==> src/rtl/rom_display_scanner.sv <==
// ============================================================================
// rom_display_scanner : time-multiplexed multi-digit 7-segment driver with
//                       tear-free (frame-boundary) word commits.
// Optional: ROM_DISPLAY_LZ_BLANK_EN enables leading-zero suppression.
// Revision: 1.0
// ============================================================================
`default_nettype none

module rom_display_scanner #(
    parameter int NUM_DIGITS = 4,
    parameter int SCAN_DIV   = 50000,
    parameter int CNT_W      = 16
) (
    input  logic                    Clk,
    input  logic                    Reset,
    input  logic                    Enable_Display,
    input  logic                    Load,
    input  logic [4*NUM_DIGITS-1:0] Data_In,
    output logic [6:0]              Data_Out,
    output logic [NUM_DIGITS-1:0]   Digit_Sel,
    output logic                    Frame_Done,
    output logic                    Pending
);

    localparam int               IDX_W    = (NUM_DIGITS > 1) ? $clog2(NUM_DIGITS) : 1;
    localparam int               WORD_W   = 4 * NUM_DIGITS;
    localparam logic [CNT_W-1:0] CNT_LAST = CNT_W'(SCAN_DIV - 1);
    localparam logic [IDX_W-1:0] IDX_LAST = IDX_W'(NUM_DIGITS - 1);
    localparam logic [6:0]       SEG_OFF  = 7'b1111111;

    logic [CNT_W-1:0]      cnt_q, cnt_d;
    logic [IDX_W-1:0]      idx_q, idx_d;
    logic [WORD_W-1:0]     active_q, active_d;
    logic [WORD_W-1:0]     pend_word_q, pend_word_d;
    logic                  pending_q, pending_d;
    logic                  frame_done_q, frame_done_d;
    logic [6:0]            data_out_q, data_out_d;
    logic [NUM_DIGITS-1:0] digit_sel_q, digit_sel_d;

    logic       w_wrap;
    logic       w_boundary;
    logic [3:0] w_nibble;
    logic       w_lz_blank;

    function automatic logic [6:0] glyph(input logic [3:0] n);
        case (n)
            4'h0:    glyph = 7'b1000000;
            4'h1:    glyph = 7'b1111001;
            4'h2:    glyph = 7'b0100100;
            4'h3:    glyph = 7'b0110000;
            4'h4:    glyph = 7'b0011001;
            4'h5:    glyph = 7'b0010010;
            4'h6:    glyph = 7'b0000010;
            4'h7:    glyph = 7'b1111000;
            4'h8:    glyph = 7'b0000000;
            4'h9:    glyph = 7'b0011000;
            4'hA:    glyph = 7'b0001000;
            4'hB:    glyph = 7'b0000011;
            4'hC:    glyph = 7'b1000110;
            4'hD:    glyph = 7'b0100001;
            4'hE:    glyph = 7'b0000110;
            default: glyph = 7'b1111111;
        endcase
    endfunction

    assign w_wrap     = (cnt_q == CNT_LAST);
    assign w_boundary = w_wrap && (idx_q == IDX_LAST);
    assign w_nibble   = active_q[{idx_q, 2'b00} +: 4];

`ifdef ROM_DISPLAY_LZ_BLANK_EN
    // Walk down from the top digit; a zero is blank only while everything above it is 0 or 0xF.
    always_comb begin : lz_scan
        logic       hi_clear;
        logic [3:0] nib;
        hi_clear   = 1'b1;
        nib        = 4'h0;
        w_lz_blank = 1'b0;
        for (int i = NUM_DIGITS - 1; i >= 1; i--) begin
            nib = active_q[4*i +: 4];
            if (idx_q == IDX_W'(i)) begin
                w_lz_blank = hi_clear && (nib == 4'h0);
            end
            hi_clear = hi_clear && ((nib == 4'h0) || (nib == 4'hF));
        end
    end
`else
    assign w_lz_blank = 1'b0;
`endif

    always_comb begin
        cnt_d        = w_wrap ? '0 : cnt_q + 1'b1;
        idx_d        = idx_q;
        active_d     = active_q;
        pend_word_d  = pend_word_q;
        pending_d    = pending_q;
        frame_done_d = 1'b0;

        if (w_wrap) begin
            idx_d = (idx_q == IDX_LAST) ? '0 : idx_q + 1'b1;
        end

        // A Load on the boundary cycle bypasses the pending buffer entirely.
        if (w_boundary) begin
            if (Load) begin
                active_d = Data_In;
            end else if (pending_q) begin
                active_d = pend_word_q;
            end
            pending_d    = 1'b0;
            frame_done_d = Load || pending_q;
        end else if (Load) begin
            pend_word_d = Data_In;
            pending_d   = 1'b1;
        end

        // First cycle of each dwell is blanked to hide segment ghosting on digit change.
        data_out_d = SEG_OFF;
        if (Enable_Display && (cnt_q != '0) && !w_lz_blank) begin
            data_out_d = glyph(w_nibble);
        end

        for (int i = 0; i < NUM_DIGITS; i++) begin
            digit_sel_d[i] = !(Enable_Display && (idx_q == IDX_W'(i)));
        end
    end

    always_ff @(posedge Clk or posedge Reset) begin
        if (Reset) begin
            cnt_q        <= '0;
            idx_q        <= '0;
            active_q     <= '1;
            pend_word_q  <= '1;
            pending_q    <= 1'b0;
            frame_done_q <= 1'b0;
            data_out_q   <= SEG_OFF;
            digit_sel_q  <= '1;
        end else begin
            cnt_q        <= cnt_d;
            idx_q        <= idx_d;
            active_q     <= active_d;
            pend_word_q  <= pend_word_d;
            pending_q    <= pending_d;
            frame_done_q <= frame_done_d;
            data_out_q   <= data_out_d;
            digit_sel_q  <= digit_sel_d;
        end
    end

    assign Data_Out   = data_out_q;
    assign Digit_Sel  = digit_sel_q;
    assign Frame_Done = frame_done_q;
    assign Pending    = pending_q;

endmodule

`default_nettype wire
==> config.mk <==
export PLATFORM = ihp-sg13g2
export DESIGN_NAME = rom_display_scanner
export DESIGN_NICKNAME = d
export VERILOG_FILES = /design/src/rtl/rom_display_scanner.sv
export SDC_FILE = /design/constraint.sdc
export NUM_CORES = 1
export LEC_CHECK = 0
export ABC_AREA = 0
export ABC_CLOCK_PERIOD_IN_PS = 4800
export BUFFER_PORTS_ARGS = -buffer_cell sg13g2_buf_2
export CORE_UTILIZATION = 62
export DETAILED_ROUTE_END_ITERATION = 16
export HOLD_SLACK_MARGIN = 0.08
export PLACE_DENSITY_LB_ADDON = 0.12
export SLEW_MARGIN = 25
export SYNTH_ARGS = -nofsm -noshare
export SYNTH_HDL_FRONTEND = slang
export SYNTH_SLANG_ARGS = --single-unit
==> constraint.sdc <==
create_clock -name Clk -period 4.8 [get_ports Clk]
set_input_delay 0.96 -clock Clk [delete_from_list [all_inputs] [get_ports Clk]]
set_output_delay 0.96 -clock Clk [all_outputs]
set_load 0.05 [all_outputs]
==> ihp-sg13g2_excerpts/config.mk <==
# Excerpt of ihp-sg13g2/config.mk
# A value set with ?= is a default, which the design's own settings replace.
export DONT_USE_CELLS += \
sg13g2_lgcp_1 \
sg13g2_sighold \
sg13g2_slgcp_1 \
sg13g2_dfrbp_2
export CORE_MARGIN ?= 17.5
export PLACE_DENSITY ?= 0.65
export MIN_ROUTING_LAYER    ?= Metal2
export MAX_ROUTING_LAYER    ?= Metal5
==> ihp-sg13g2_excerpts/tech.lef <==
# Excerpt of ihp-sg13g2/lef/sg13g2_tech.lef
LAYER Metal2
  TYPE ROUTING ;
  DIRECTION VERTICAL ;
  PITCH 0.48 ;
  WIDTH 0.20 ;
END Metal2
LAYER Metal3
  TYPE ROUTING ;
  DIRECTION HORIZONTAL ;
  PITCH 0.42 ;
  WIDTH 0.20 ;
END Metal3
LAYER Metal4
  TYPE ROUTING ;
  DIRECTION VERTICAL ;
  PITCH 0.48 ;
  WIDTH 0.20 ;
END Metal4
LAYER Metal5
  TYPE ROUTING ;
  DIRECTION HORIZONTAL ;
  PITCH 0.42 ;
  WIDTH 0.20 ;
END Metal5
# Excerpt of ihp-sg13g2/lef/sg13g2_stdcell.lef
SITE CoreSite
  CLASS CORE ;
  SIZE 0.48 BY 3.78 ;
END CoreSite
==> ihp-sg13g2_excerpts/setRC.tcl <==
# Excerpt of ihp-sg13g2/setRC.tcl
# Resistance in kohm and capacitance in pF, per um of wire. Final timing uses extracted values instead.
set_layer_rc -layer Metal2 -resistance 2.53519E-03 -capacitance 1.69121E-04
set_layer_rc -layer Metal3 -resistance 1.54329E-03 -capacitance 1.82832E-04
set_layer_rc -layer Metal4 -resistance 6.31424E-04 -capacitance 1.66454E-04
set_layer_rc -layer Metal5 -resistance 6.84051E-04 -capacitance 8.57431E-05
set_wire_rc -signal -resistance 2.07259E-03 -capacitance 1.73072E-04
set_wire_rc -clock -resistance 2.48603E-03 -capacitance 1.44812E-04
==> ihp-sg13g2_excerpts/cells.lib <==
/* Parts of the Liberty data used for synthesis and timing (excerpt, values as in the source). It
   holds, for a selection of cell families, the type with the most instances after synthesis of the
   first run. It also covers part of the worst setup path after synthesis of the first run. Delay
   tables are given for some arcs of that path, cut to the rows and columns near its slews and
   loads. Of an arc's conditions, only those that set its delay on the path are kept. Everything
   else is left out. */
/* ihp-sg13g2/lib/sg13g2_stdcell_typ_1p20V_25C.lib */
library (sg13g2_stdcell_typ_1p20V_25C) {
  delay_model : table_lookup;
  capacitive_load_unit (1,pf);
  leakage_power_unit : "1pW";
  time_unit : "1ns";
  voltage_unit : "1V";
  nom_temperature : 25;
  nom_voltage : 1.2;
  operating_conditions (sg13g2_stdcell_typ_1p20V_25C) {
    process : 1;
    temperature : 25;
    voltage : 1.2;
  }
  lu_table_template (TIMING_DELAY_7x7ds1) {
    variable_1 : input_net_transition;
    variable_2 : total_output_net_capacitance;
  }
  cell (sg13g2_a21o_1) {
    area : 12.7008;
    pin (X) {
      direction : "output";
      function : "((A1*A2)+B1)";
      timing () {
        related_pin : "B1";
        timing_sense : positive_unate;
        timing_type : combinational;
        when : "(A1 * !A2)";
        cell_fall (TIMING_DELAY_7x7ds1) {
          index_1 ("0.0186, 0.0966");
          index_2 ("0.001, 0.0234");
          values ( \
            "0.0901402, 0.154753", \
            "0.12255, 0.187535" \
          );
        }
      }
    }
    pin (A1) {
      direction : "input";
      capacitance : 0.00271758;
    }
    pin (A2) {
      direction : "input";
      capacitance : 0.00280734;
    }
    pin (B1) {
      direction : "input";
      capacitance : 0.00263163;
    }
  }
  cell (sg13g2_buf_1) {
    area : 7.2576;
    pin (X) {
      direction : "output";
      function : "A";
      timing () {
        related_pin : "A";
        timing_sense : positive_unate;
        timing_type : combinational;
        cell_rise (TIMING_DELAY_7x7ds1) {
          index_1 ("0.0186, 0.0966");
          index_2 ("0.001, 0.0234, 0.039");
          values ( \
            "0.0497009, 0.115315, 0.158891", \
            "0.0829743, 0.149228, 0.192875" \
          );
        }
      }
    }
    pin (A) {
      direction : "input";
      capacitance : 0.00226339;
    }
  }
  cell (sg13g2_dfrbpq_1) {
    area : 48.9888;
    cell_leakage_power : 510.516;
    pin (Q) {
      direction : "output";
      function : "IQ";
    }
    pin (CLK) {
      direction : "input";
      capacitance : 0.00276968;
    }
    pin (D) {
      direction : "input";
      capacitance : 0.00141962;
    }
    pin (RESET_B) {
      direction : "input";
      capacitance : 0.00508666;
    }
    ff (IQ,IQN) {
      clear : "RESET_B'";
      clocked_on : "CLK";
      next_state : "D";
    }
  }
  cell (sg13g2_inv_1) {
    area : 5.4432;
    cell_leakage_power : 63.0032;
    pin (Y) {
      direction : "output";
      function : "!(A)";
      timing () {
        related_pin : "A";
        timing_sense : negative_unate;
        timing_type : combinational;
        cell_fall (TIMING_DELAY_7x7ds1) {
          index_1 ("0.0186, 0.0966");
          index_2 ("0.001, 0.0234, 0.039");
          values ( \
            "0.0198838, 0.0721482, 0.106608", \
            "0.0396842, 0.11785, 0.155482" \
          );
        }
      }
    }
    pin (A) {
      direction : "input";
      capacitance : 0.00286745;
    }
  }
  cell (sg13g2_nand2b_1) {
    area : 9.072;
    pin (Y) {
      direction : "output";
      function : "!(!A_N*B)";
      timing () {
        related_pin : "A_N";
        timing_sense : positive_unate;
        timing_type : combinational;
        cell_rise (TIMING_DELAY_7x7ds1) {
          index_1 ("0.0966, 0.174");
          index_2 ("0.001, 0.0234, 0.039");
          values ( \
            "0.0854411, 0.151485, 0.195193", \
            "0.106475, 0.173123, 0.216762" \
          );
        }
      }
    }
    pin (A_N) {
      direction : "input";
      capacitance : 0.00224218;
    }
    pin (B) {
      direction : "input";
      capacitance : 0.00302537;
    }
  }
  cell (sg13g2_nor2b_1) {
    area : 9.072;
    cell_leakage_power : 130.258;
    pin (Y) {
      direction : "output";
      function : "!(A+!B_N)";
      timing () {
        related_pin : "A";
        timing_sense : negative_unate;
        timing_type : combinational;
        cell_fall (TIMING_DELAY_7x7ds1) {
          index_1 ("0.0186, 0.0966");
          index_2 ("0.001, 0.0234, 0.039");
          values ( \
            "0.0218649, 0.0737125, 0.108211", \
            "0.0430792, 0.119788, 0.157283" \
          );
        }
      }
    }
    pin (A) {
      direction : "input";
      capacitance : 0.00292348;
    }
    pin (B_N) {
      direction : "input";
      capacitance : 0.00226593;
    }
  }
}
# --- Cells and area after synthesis of the first run, for the excerpt's cell types ---
synth_cells_by_type:
  columns: ["cell_type", "n", "total_area_um2"]
  rows:
  - ["dfrbpq_1", 63, 3086.3]
  - ["inv_1", 37, 201.4]
  - ["nor2b_1", 19, 172.4]
  - ["a21o_1", 16, 203.2]
  - ["buf_1", 5, 36.3]
  - ["nand2b_1", 4, 36.3]
  - ["types not in the excerpt (24)", 136, 1670.4]
  - ["all cells", 280, 5406.2]

# --- Cell delays on the worst setup path before layout of the first run ---
# OpenSTA, ideal clock, no wires.
synth_launch:
  kind: "in2reg"
  input_arrival_ns: 0.9600
synth_path_arcs:
  columns: ["cell_type", "pins", "edge_in_out", "input_slew_ns", "load_pF", "arc_delay_ns", "out_arrival_ns"]
  rows:
  - ["buf_1", "A to X", "rise to rise", 0.0000, 0.0288, 0.1222, 1.0822]
  - ["nand2b_1", "A_N to Y", "rise to rise", 0.1251, 0.0029, 0.0989, 1.1810]
  - ["inv_1", "A to Y", "rise to fall", 0.0562, 0.0196, 0.0833, 1.2643]
  - ["buf_1", "A to X", "fall to fall", 0.0710, 0.0294, 0.1442, 1.4086]
  - ["a22oi_1", "B1 to Y", "fall to rise", 0.0979, 0.0030, 0.1002, 1.5088]
  - ["nor2b_1", "A to Y", "rise to fall", 0.0763, 0.0026, 0.0425, 1.5513]
  - ["a21o_1", "B1 to X", "fall to fall", 0.0271, 0.0014, 0.0949, 1.6462]
synth_path_end:
  arrival_ns: 1.6462
  t_required_ns: 4.6811
  path_slack_ns: 3.0348

==> impl_metrics.csv, run 1 <==
group,metric,value,unit
outcome,outcome,"complete, but fails checks",
outcome,failed_checks,"max-fanout violations",
yosys,synth_top_cell_by_area,"dfrbpq_1",
sta,finalCritPeriodShare,0.385,
global_routing,grt_first_pass_wirelength,12400,um
cts,cts_tree,"built",
sta,setup_ws,2.95,ns
sta,setup_violations,0,
yosys,ys_ff_latch,63,
power_and_ir_drop,leakagePower,184,nW
die,num_rows,24,
yosys,netlist_area,5410,um^2
cells_and_area,nets,363,
cells_and_area,diodes,0,
critical_path,crit_path_end_kind,"asynchronous set/reset pin",
critical_path,startpoint_type,"primary input",
sta,worstMarginPinSlew,0.509,ns
global_routing,grt_pass1_vias,2163,
cts,post_cts_resized,0,
yosys,netlist_top_cells_area,"dfrbpq_1 57%, mux2_1 5.4%, a21o_1 3.8%",
sta,holdWs,0.303,ns
critical_path,rr_endpoint,"pend_word_q[1]",
place,gp_congestion,0.472,
sta,clock.fmax,542,MHz
cells_and_area,final_area,6120,um^2
place,dp_cells,324,
yosys,synth_nets,300,
global_routing,antenna_found_initial,0,
critical_path,crit_arrival,2.00,ns
critical_path,crit_type,"in2async",
die,fp.coreArea,8450,um^2
cts,cts_made_buffers,17,
worst_hold_path,hold_depth,1,
drt,drtIter0Drc,108,
cells_and_area,fin_cells,342,
yosys,yosysWarnings,1,
sta,maxSlewViolCount,0,
cts,cts_setup_buffers,0,
cts,cts-root-buf,"buf_4",
worst_hold_path,hold_end,"cnt_q[12]",
power_and_ir_drop,p_per_area,187,nW/um^2
drt,vias_per_cell,5.91,
cells_and_area,final_util,0.724,
sta,rsz0062_at_grt,"false",
worst_hold_path,min_path_type,"reg2reg",
drt,ant_nets,0,
cells_and_area,areaGrowthSynthToFinish,13.2,%
cells_and_area,drive_gt1_frac,0.158,
worst_hold_path,hp-start,"cnt_q[12]",
critical_path,reg2reg_from,"cnt_q[0]",
power_and_ir_drop,ir_drop,1750,uV
sta,hold_viol,0,
global_routing,grt_max_degree,17,
cts,cts_hold_buf,0,
die,dieHeight,128,um
cts,cts_buffer_depth,2,
drt,drt_pass1_iterations,4,
critical_path,crit_buf_inv,6,
place,dp_worst_setup_slack,2.60,ns
yosys,synth_top_cell_area_share,0.571,
yosys,synthCells,280,
drt,via_count,2020,
global_routing,overflow,0,
critical_path,crit_chain,"buf_2, inv_1, buf_1, buf_1, buf_1, buf_1",
job,drv_cap,0,
power_and_ir_drop,design_power_total,1.15,mW
yosys,syn_area_per_cell,19.3,um^2
yosys,ys_seq_area_frac,0.571,
cts,clk_latency,0.33,ns
critical_path,slowest_stage,"buf_1",
cts,clk_pin_slew_worst_paths,0.03,ns
cts,clock_sinks,63,
sta,min_period,1.85,ns
drt,wl,7460,um
global_routing,grtUsageTotal,0.0690,
critical_path,critPathMaxFanout,8,
place,place_area,5720,um^2
sta,max-slew-margin-rel,0.797,
die,die-area,16500,um^2
die,nWellTaps,0,
sta,fin_skew,0.00343,ns
critical_path,slowest_delay,0.24,ns
die,ios,33,
critical_path,reg2reg_depth,5,
critical_path,cp.required,4.95,ns
sta,drv_fanout,1,
drt,drc_errors,0,
drt,avgRoutedWirePerCell,21.8,um
sta,fin_setup_tns,0,ns
yosys,synth.distinct_cells,30,
place,hpwl,5530,um
critical_path,cpLargestDelayFamily,"buffers and inverters",
place,port_buffers,32,
cts,htree_num_levels,4,
die,die_w,128,um
die,start_util,0.640,
critical_path,reg2reg_slack,2.98,ns
critical_path,cp_common_cell,"buf_1",
-- logic make-up after synthesis --
| logic type | share of synthesized area |
|---|---|
| simple gates | 0.143 |
| compound gates | 0.0949 |
| buf+inv | 0.0665 |
| mux | 0.0819 |
| xor+xnor | 0.0430 |
| flops | 0.571 |
-- layer usage --
layer   global-route usage  wire length, um  vias to the layer above
Metal1                   -                -                     1117
Metal2               0.169             4090                      891
Metal3               0.113             3310                       12
Metal4                   0               64                        0
Metal5                   0                0                        -
-- synthesized netlist by cell type --
cell type	n
a21o_1	16
a21oi_1	7
a221oi_1	1
a22oi_1	18
and3_1	1
buf_1	5
buf_2	4
buf_4	1
buf_8	3
dfrbpq_1	63
inv_1	37
mux2_1	16
mux4_1	4
nand2_1	11
nand2_2	1
nand2b_1	4
nand2b_2	1
nand3_1	11
nand3b_1	1
nand4_1	2
nor2_1	18
nor2b_1	19
nor3_1	8
nor3_2	1
nor4_1	2
nor4_2	2
o21ai_1	4
or2_1	3
xnor2_1	10
xor2_1	6
-- worst register-to-register path: stages, from the launching register on --
cell,delay (ns)
dfrbpq_1,0.24
nand4_1,0.46
nor4_2,0.40
nand2b_1,0.18
buf_1,0.22
mux2_1,0.21
-- layout make-up --
type                            count  area, um^2
Clock inverter                      1        5.44
Sequential cell                    63        3090
Fill cell                         375        2330
Inverter                           37         201
Multi-Input combinational cell    167        1960
Timing Repair Buffer               57         472
Clock buffer                       17         392
-- sequential cells by signal (all words and copies together), names as in the netlist --
signal / flops
active_q: 16
cnt_q: 16
pend_word_q: 16
Data_Out: 7
Digit_Sel: 4
idx_q: 2
Frame_Done: 1
Pending: 1
-- report_power, final --
group / internal [mW] / total [mW] / switching (mW)
Sequential: 0.716 / 0.720 / 0.00432
Clock: 0.251 / 0.389 / 0.138
Combinational: 0.0174 / 0.0366 / 0.0192
Total: 0.984 / 1.15 / 0.162
-- placed cells by master, fill, tap and decap left out, types with 2 or more instances in the layout --
cell type	netlist	final
a21o_1	16	16
a21oi_1	7	7
a22oi_1	18	18
buf_1	5	25
buf_2	4	32
buf_8	3	16
dfrbpq_1	63	63
inv_1	37	38
mux2_1	16	16
mux4_1	4	4
nand2_1	11	11
nand2b_1	4	4
nand3_1	11	11
nand4_1	2	2
nor2_1	18	18
nor2b_1	19	19
nor3_1	8	8
nor4_1	2	2
nor4_2	2	2
o21ai_1	4	4
or2_1	3	3
xnor2_1	10	10
xor2_1	6	6
-- worst max-delay path by stage --
stage	depth (start not counted)	from	endpoint
finish	6	Reset	Digit_Sel[3]
global route	5	cnt_q[0]	pend_word_q[3]
CTS	6	Reset	idx_q[0]
detailed placement	6	Reset	cnt_q[14]
global placement	6	Reset	Frame_Done
floorplan	1	Reset	Data_Out[0]
No activity file was read; power rests on OpenSTA's default activity.
==> run 2, diff against run 1 <==
--- a/config.mk
+++ b/config.mk
@@ -6,9 +6,9 @@
 export NUM_CORES = 1
 export LEC_CHECK = 0
 export ABC_AREA = 0
-export ABC_CLOCK_PERIOD_IN_PS = 4800
+export ABC_CLOCK_PERIOD_IN_PS = 1700
 export BUFFER_PORTS_ARGS = -buffer_cell sg13g2_buf_2
-export CORE_UTILIZATION = 62
+export CORE_UTILIZATION = 58
 export DETAILED_ROUTE_END_ITERATION = 16
 export HOLD_SLACK_MARGIN = 0.08
 export PLACE_DENSITY_LB_ADDON = 0.12
==> constraint.sdc (replaced) <==
create_clock -name Clk -period 1.7 [get_ports Clk]
set_input_delay 0.34 -clock Clk [delete_from_list [all_inputs] [get_ports Clk]]
set_output_delay 0.34 -clock Clk [all_outputs]
set_load 0.05 [all_outputs]
==> run 2 against run 1 <==
Compared with the run above: register-to-register slack got worse by 2.7 ns; the flow still finishes with violations (max-fanout violations); critical path depth unchanged; hold slack got worse by 0.10 ns; die area increased by 5.0%; clock power increased to 2.8 times the previous value; final area increased by 0.50%; sequential share of layout area decreased by 0.25 points; critical endpoint is now pend_word_q[7]; largest power group unchanged; critical path type is now reg2reg; cell count increased by 0.29%; sequential power increased to 2.8 times the previous value; global-route usage decreased by 0.27 points; clock-buffer cell count unchanged.
==> impl_metrics.csv, run 2 (synthesized netlist as in run 1, its figures left out) <==
group,metric,value,unit
sta,clock.fmax,730,MHz
power_and_ir_drop,netSwitchingFraction,0.141,
die,start_util,0.596,
drt,vias_per_cell,5.95,
cells_and_area,areaGrowthSynthToFinish,13.7,%
cts,cts_buffer_depth,2,
die,dieHeight,132,um
cells_and_area,final_common_cell,"dfrbpq_1",
sta,maxSlewViolCount,0,
cells_and_area,final_cell_mix,"63 x dfrbpq_1, 38 x inv_1, 36 x buf_2",
global_routing,grt_first_pass_wirelength,12700,um
critical_path,startpoint_type,"flop",
cells_and_area,reg.largest.list,"active_q x16, cnt_q x16, pend_word_q x16",
cells_and_area,nets,364,
worst_hold_path,min_path_type,"in2reg",
critical_path,crit_chain,"nand2_1, or2_1, nor4_2, nand2b_1, buf_2, mux2_1",
power_and_ir_drop,p_per_area,526,nW/um^2
power_and_ir_drop,p_sw,455,uW
outcome,outcome,"complete, but fails checks",
place,hpwl,5700,um
cts,htree_num_levels,4,
drt,avgRoutedWirePerCell,21.8,um
job,drv_cap,0,
die,die-area,17300,um^2
die,fp.coreArea,9070,um^2
global_routing,grtUsageTotal,0.0662,
power_and_ir_drop,clkPwrFrac,0.339,
cts,cts_hold_buf,0,
sta,max-slew-margin-rel,0.860,
sta,drv_fanout,1,
power_and_ir_drop,internal_power,2.78,mW
sta,fin_setup_tns,0,ns
sta,finalCritPeriodShare,0.806,
cts,clk_pin_slew_worst_paths,0.03,ns
drt,drc_errors,0,
power_and_ir_drop,seqPwrFrac,0.628,
cells_and_area,num-fill-cells,456,
die,die_w,132,um
sta,worstMarginPinSlew,0.352,ns
die,num_rows,25,
sta,fin_skew,0.00550,ns
die,ios,33,
cts,clock_sinks,63,
cts,cts_tree,"built",
place,port_buffers,32,
critical_path,crit_type,"reg2reg",
sta,rsz0062_at_grt,"false",
sta,setup_violations,0,
outcome,failed_checks,"max-fanout violations",
critical_path,critPathMaxFanout,8,
die,nWellTaps,0,
cells_and_area,final_area,6150,um^2
power_and_ir_drop,leakagePower,214,nW
drt,via_count,2040,
critical_path,cp.required,1.91,ns
cells_and_area,drive_gt1_frac,0.172,
sta,min_period,1.37,ns
global_routing,grt_pass1_vias,2164,
power_and_ir_drop,ir_drop,3460,uV
drt,wl,7470,um
place,gp_congestion,0.473,
cts,post_cts_resized,0,
cts,cts_made_buffers,17,
place,place_area,5750,um^2
sta,hold_viol,0,
global_routing,overflow,0,
power_and_ir_drop,p_comb_frac,0.033,
critical_path,slowest_stage,"nand2b_1",
cts,cts_setup_buffers,0,
cts,cts-root-buf,"buf_4",
cells_and_area,final_util,0.678,
global_routing,grt_max_degree,17,
global_routing,antenna_found_initial,0,
cells_and_area,diodes,0,
drt,drtIter0Drc,129,
cts,clk_latency,0.33,ns
drt,drt_pass1_iterations,4,
critical_path,slowest_delay,0.22,ns
drt,ant_nets,0,
critical_path,crit_path_end_kind,"flop",
critical_path,crit_arrival,1.58,ns
==> run 2: cell count changes in the layout (fill, tap and decap cells not counted), sizes merged <==
cell and change:
buf +1
==> run 2: final cells by class <==
cell class	instances	area (um^2)	share of cell area
Clock inverter	1	5.44	0.000885
Inverter	37	201	0.0328
Multi-Input combinational cell	167	1960	0.319
Clock buffer	17	392	0.0637
Timing Repair Buffer	58	503	0.0817
Sequential cell	63	3090	0.502
==> run 2: metal layers <==
| layer | track usage | up-vias | wire length, um |
|---|---|---|---|
| Metal5 | 0 | - | 3 |
| Metal4 | 0 | 2 | 115 |
| Metal3 | 0.105 | 22 | 3290 |
| Metal2 | 0.168 | 886 | 4060 |
| Metal1 | - | 1130 | - |
==> run 2: stage by stage <==
| step | hold slack (ns) | cells | power (mW) | setup WS [ns] |
|---|---|---|---|---|
| floorplan | 0.271 | 280 | 2.12 | 0.0479 |
| global placement | 0.283 | 325 | 2.16 | 0.349 |
| detailed placement | 0.289 | 325 | 2.16 | 0.310 |
| CTS | 0.184 | 343 | 3.26 | 0.294 |
| global route | 0.169 | 343 | 3.34 | 0.172 |
| finish | 0.201 | 343 | 3.24 | 0.330 |
==> run 2: worst paths after layout <==
kind,start,end,slack (ns),cells past startpoint
max in group asynchronous,Reset,active_q[2],0.96,4
hold / removal,Enable_Display,Digit_Sel[2],0.20,3
min in group asynchronous,Reset,pend_word_q[2],0.32,2
setup reg to reg,cnt_q[8],pend_word_q[7],0.33,6
setup / recovery,cnt_q[8],pend_word_q[7],0.33,6
hold reg to reg,cnt_q[13],cnt_q[13],0.30,1
==> run 2: worst max-delay path: cells and delay by family (launching register included) <==
kind	cells	cell delay, ns
buffers and inverters	1	0.20
DFF	1	0.21
muxes	1	0.18
and+or+nand+nor	4	0.66
==> run 2: power groups by stage <==
stage / registers [mW] / clock network (mW) / logic, mW
after floorplan: 2.05 / 0 / 0.0736
after global placement: 2.05 / 0 / 0.105
after detailed placement: 2.05 / 0 / 0.106
after CTS: 2.03 / 1.12 / 0.107
after global routing: 2.03 / 1.18 / 0.118
final: 2.03 / 1.10 / 0.106
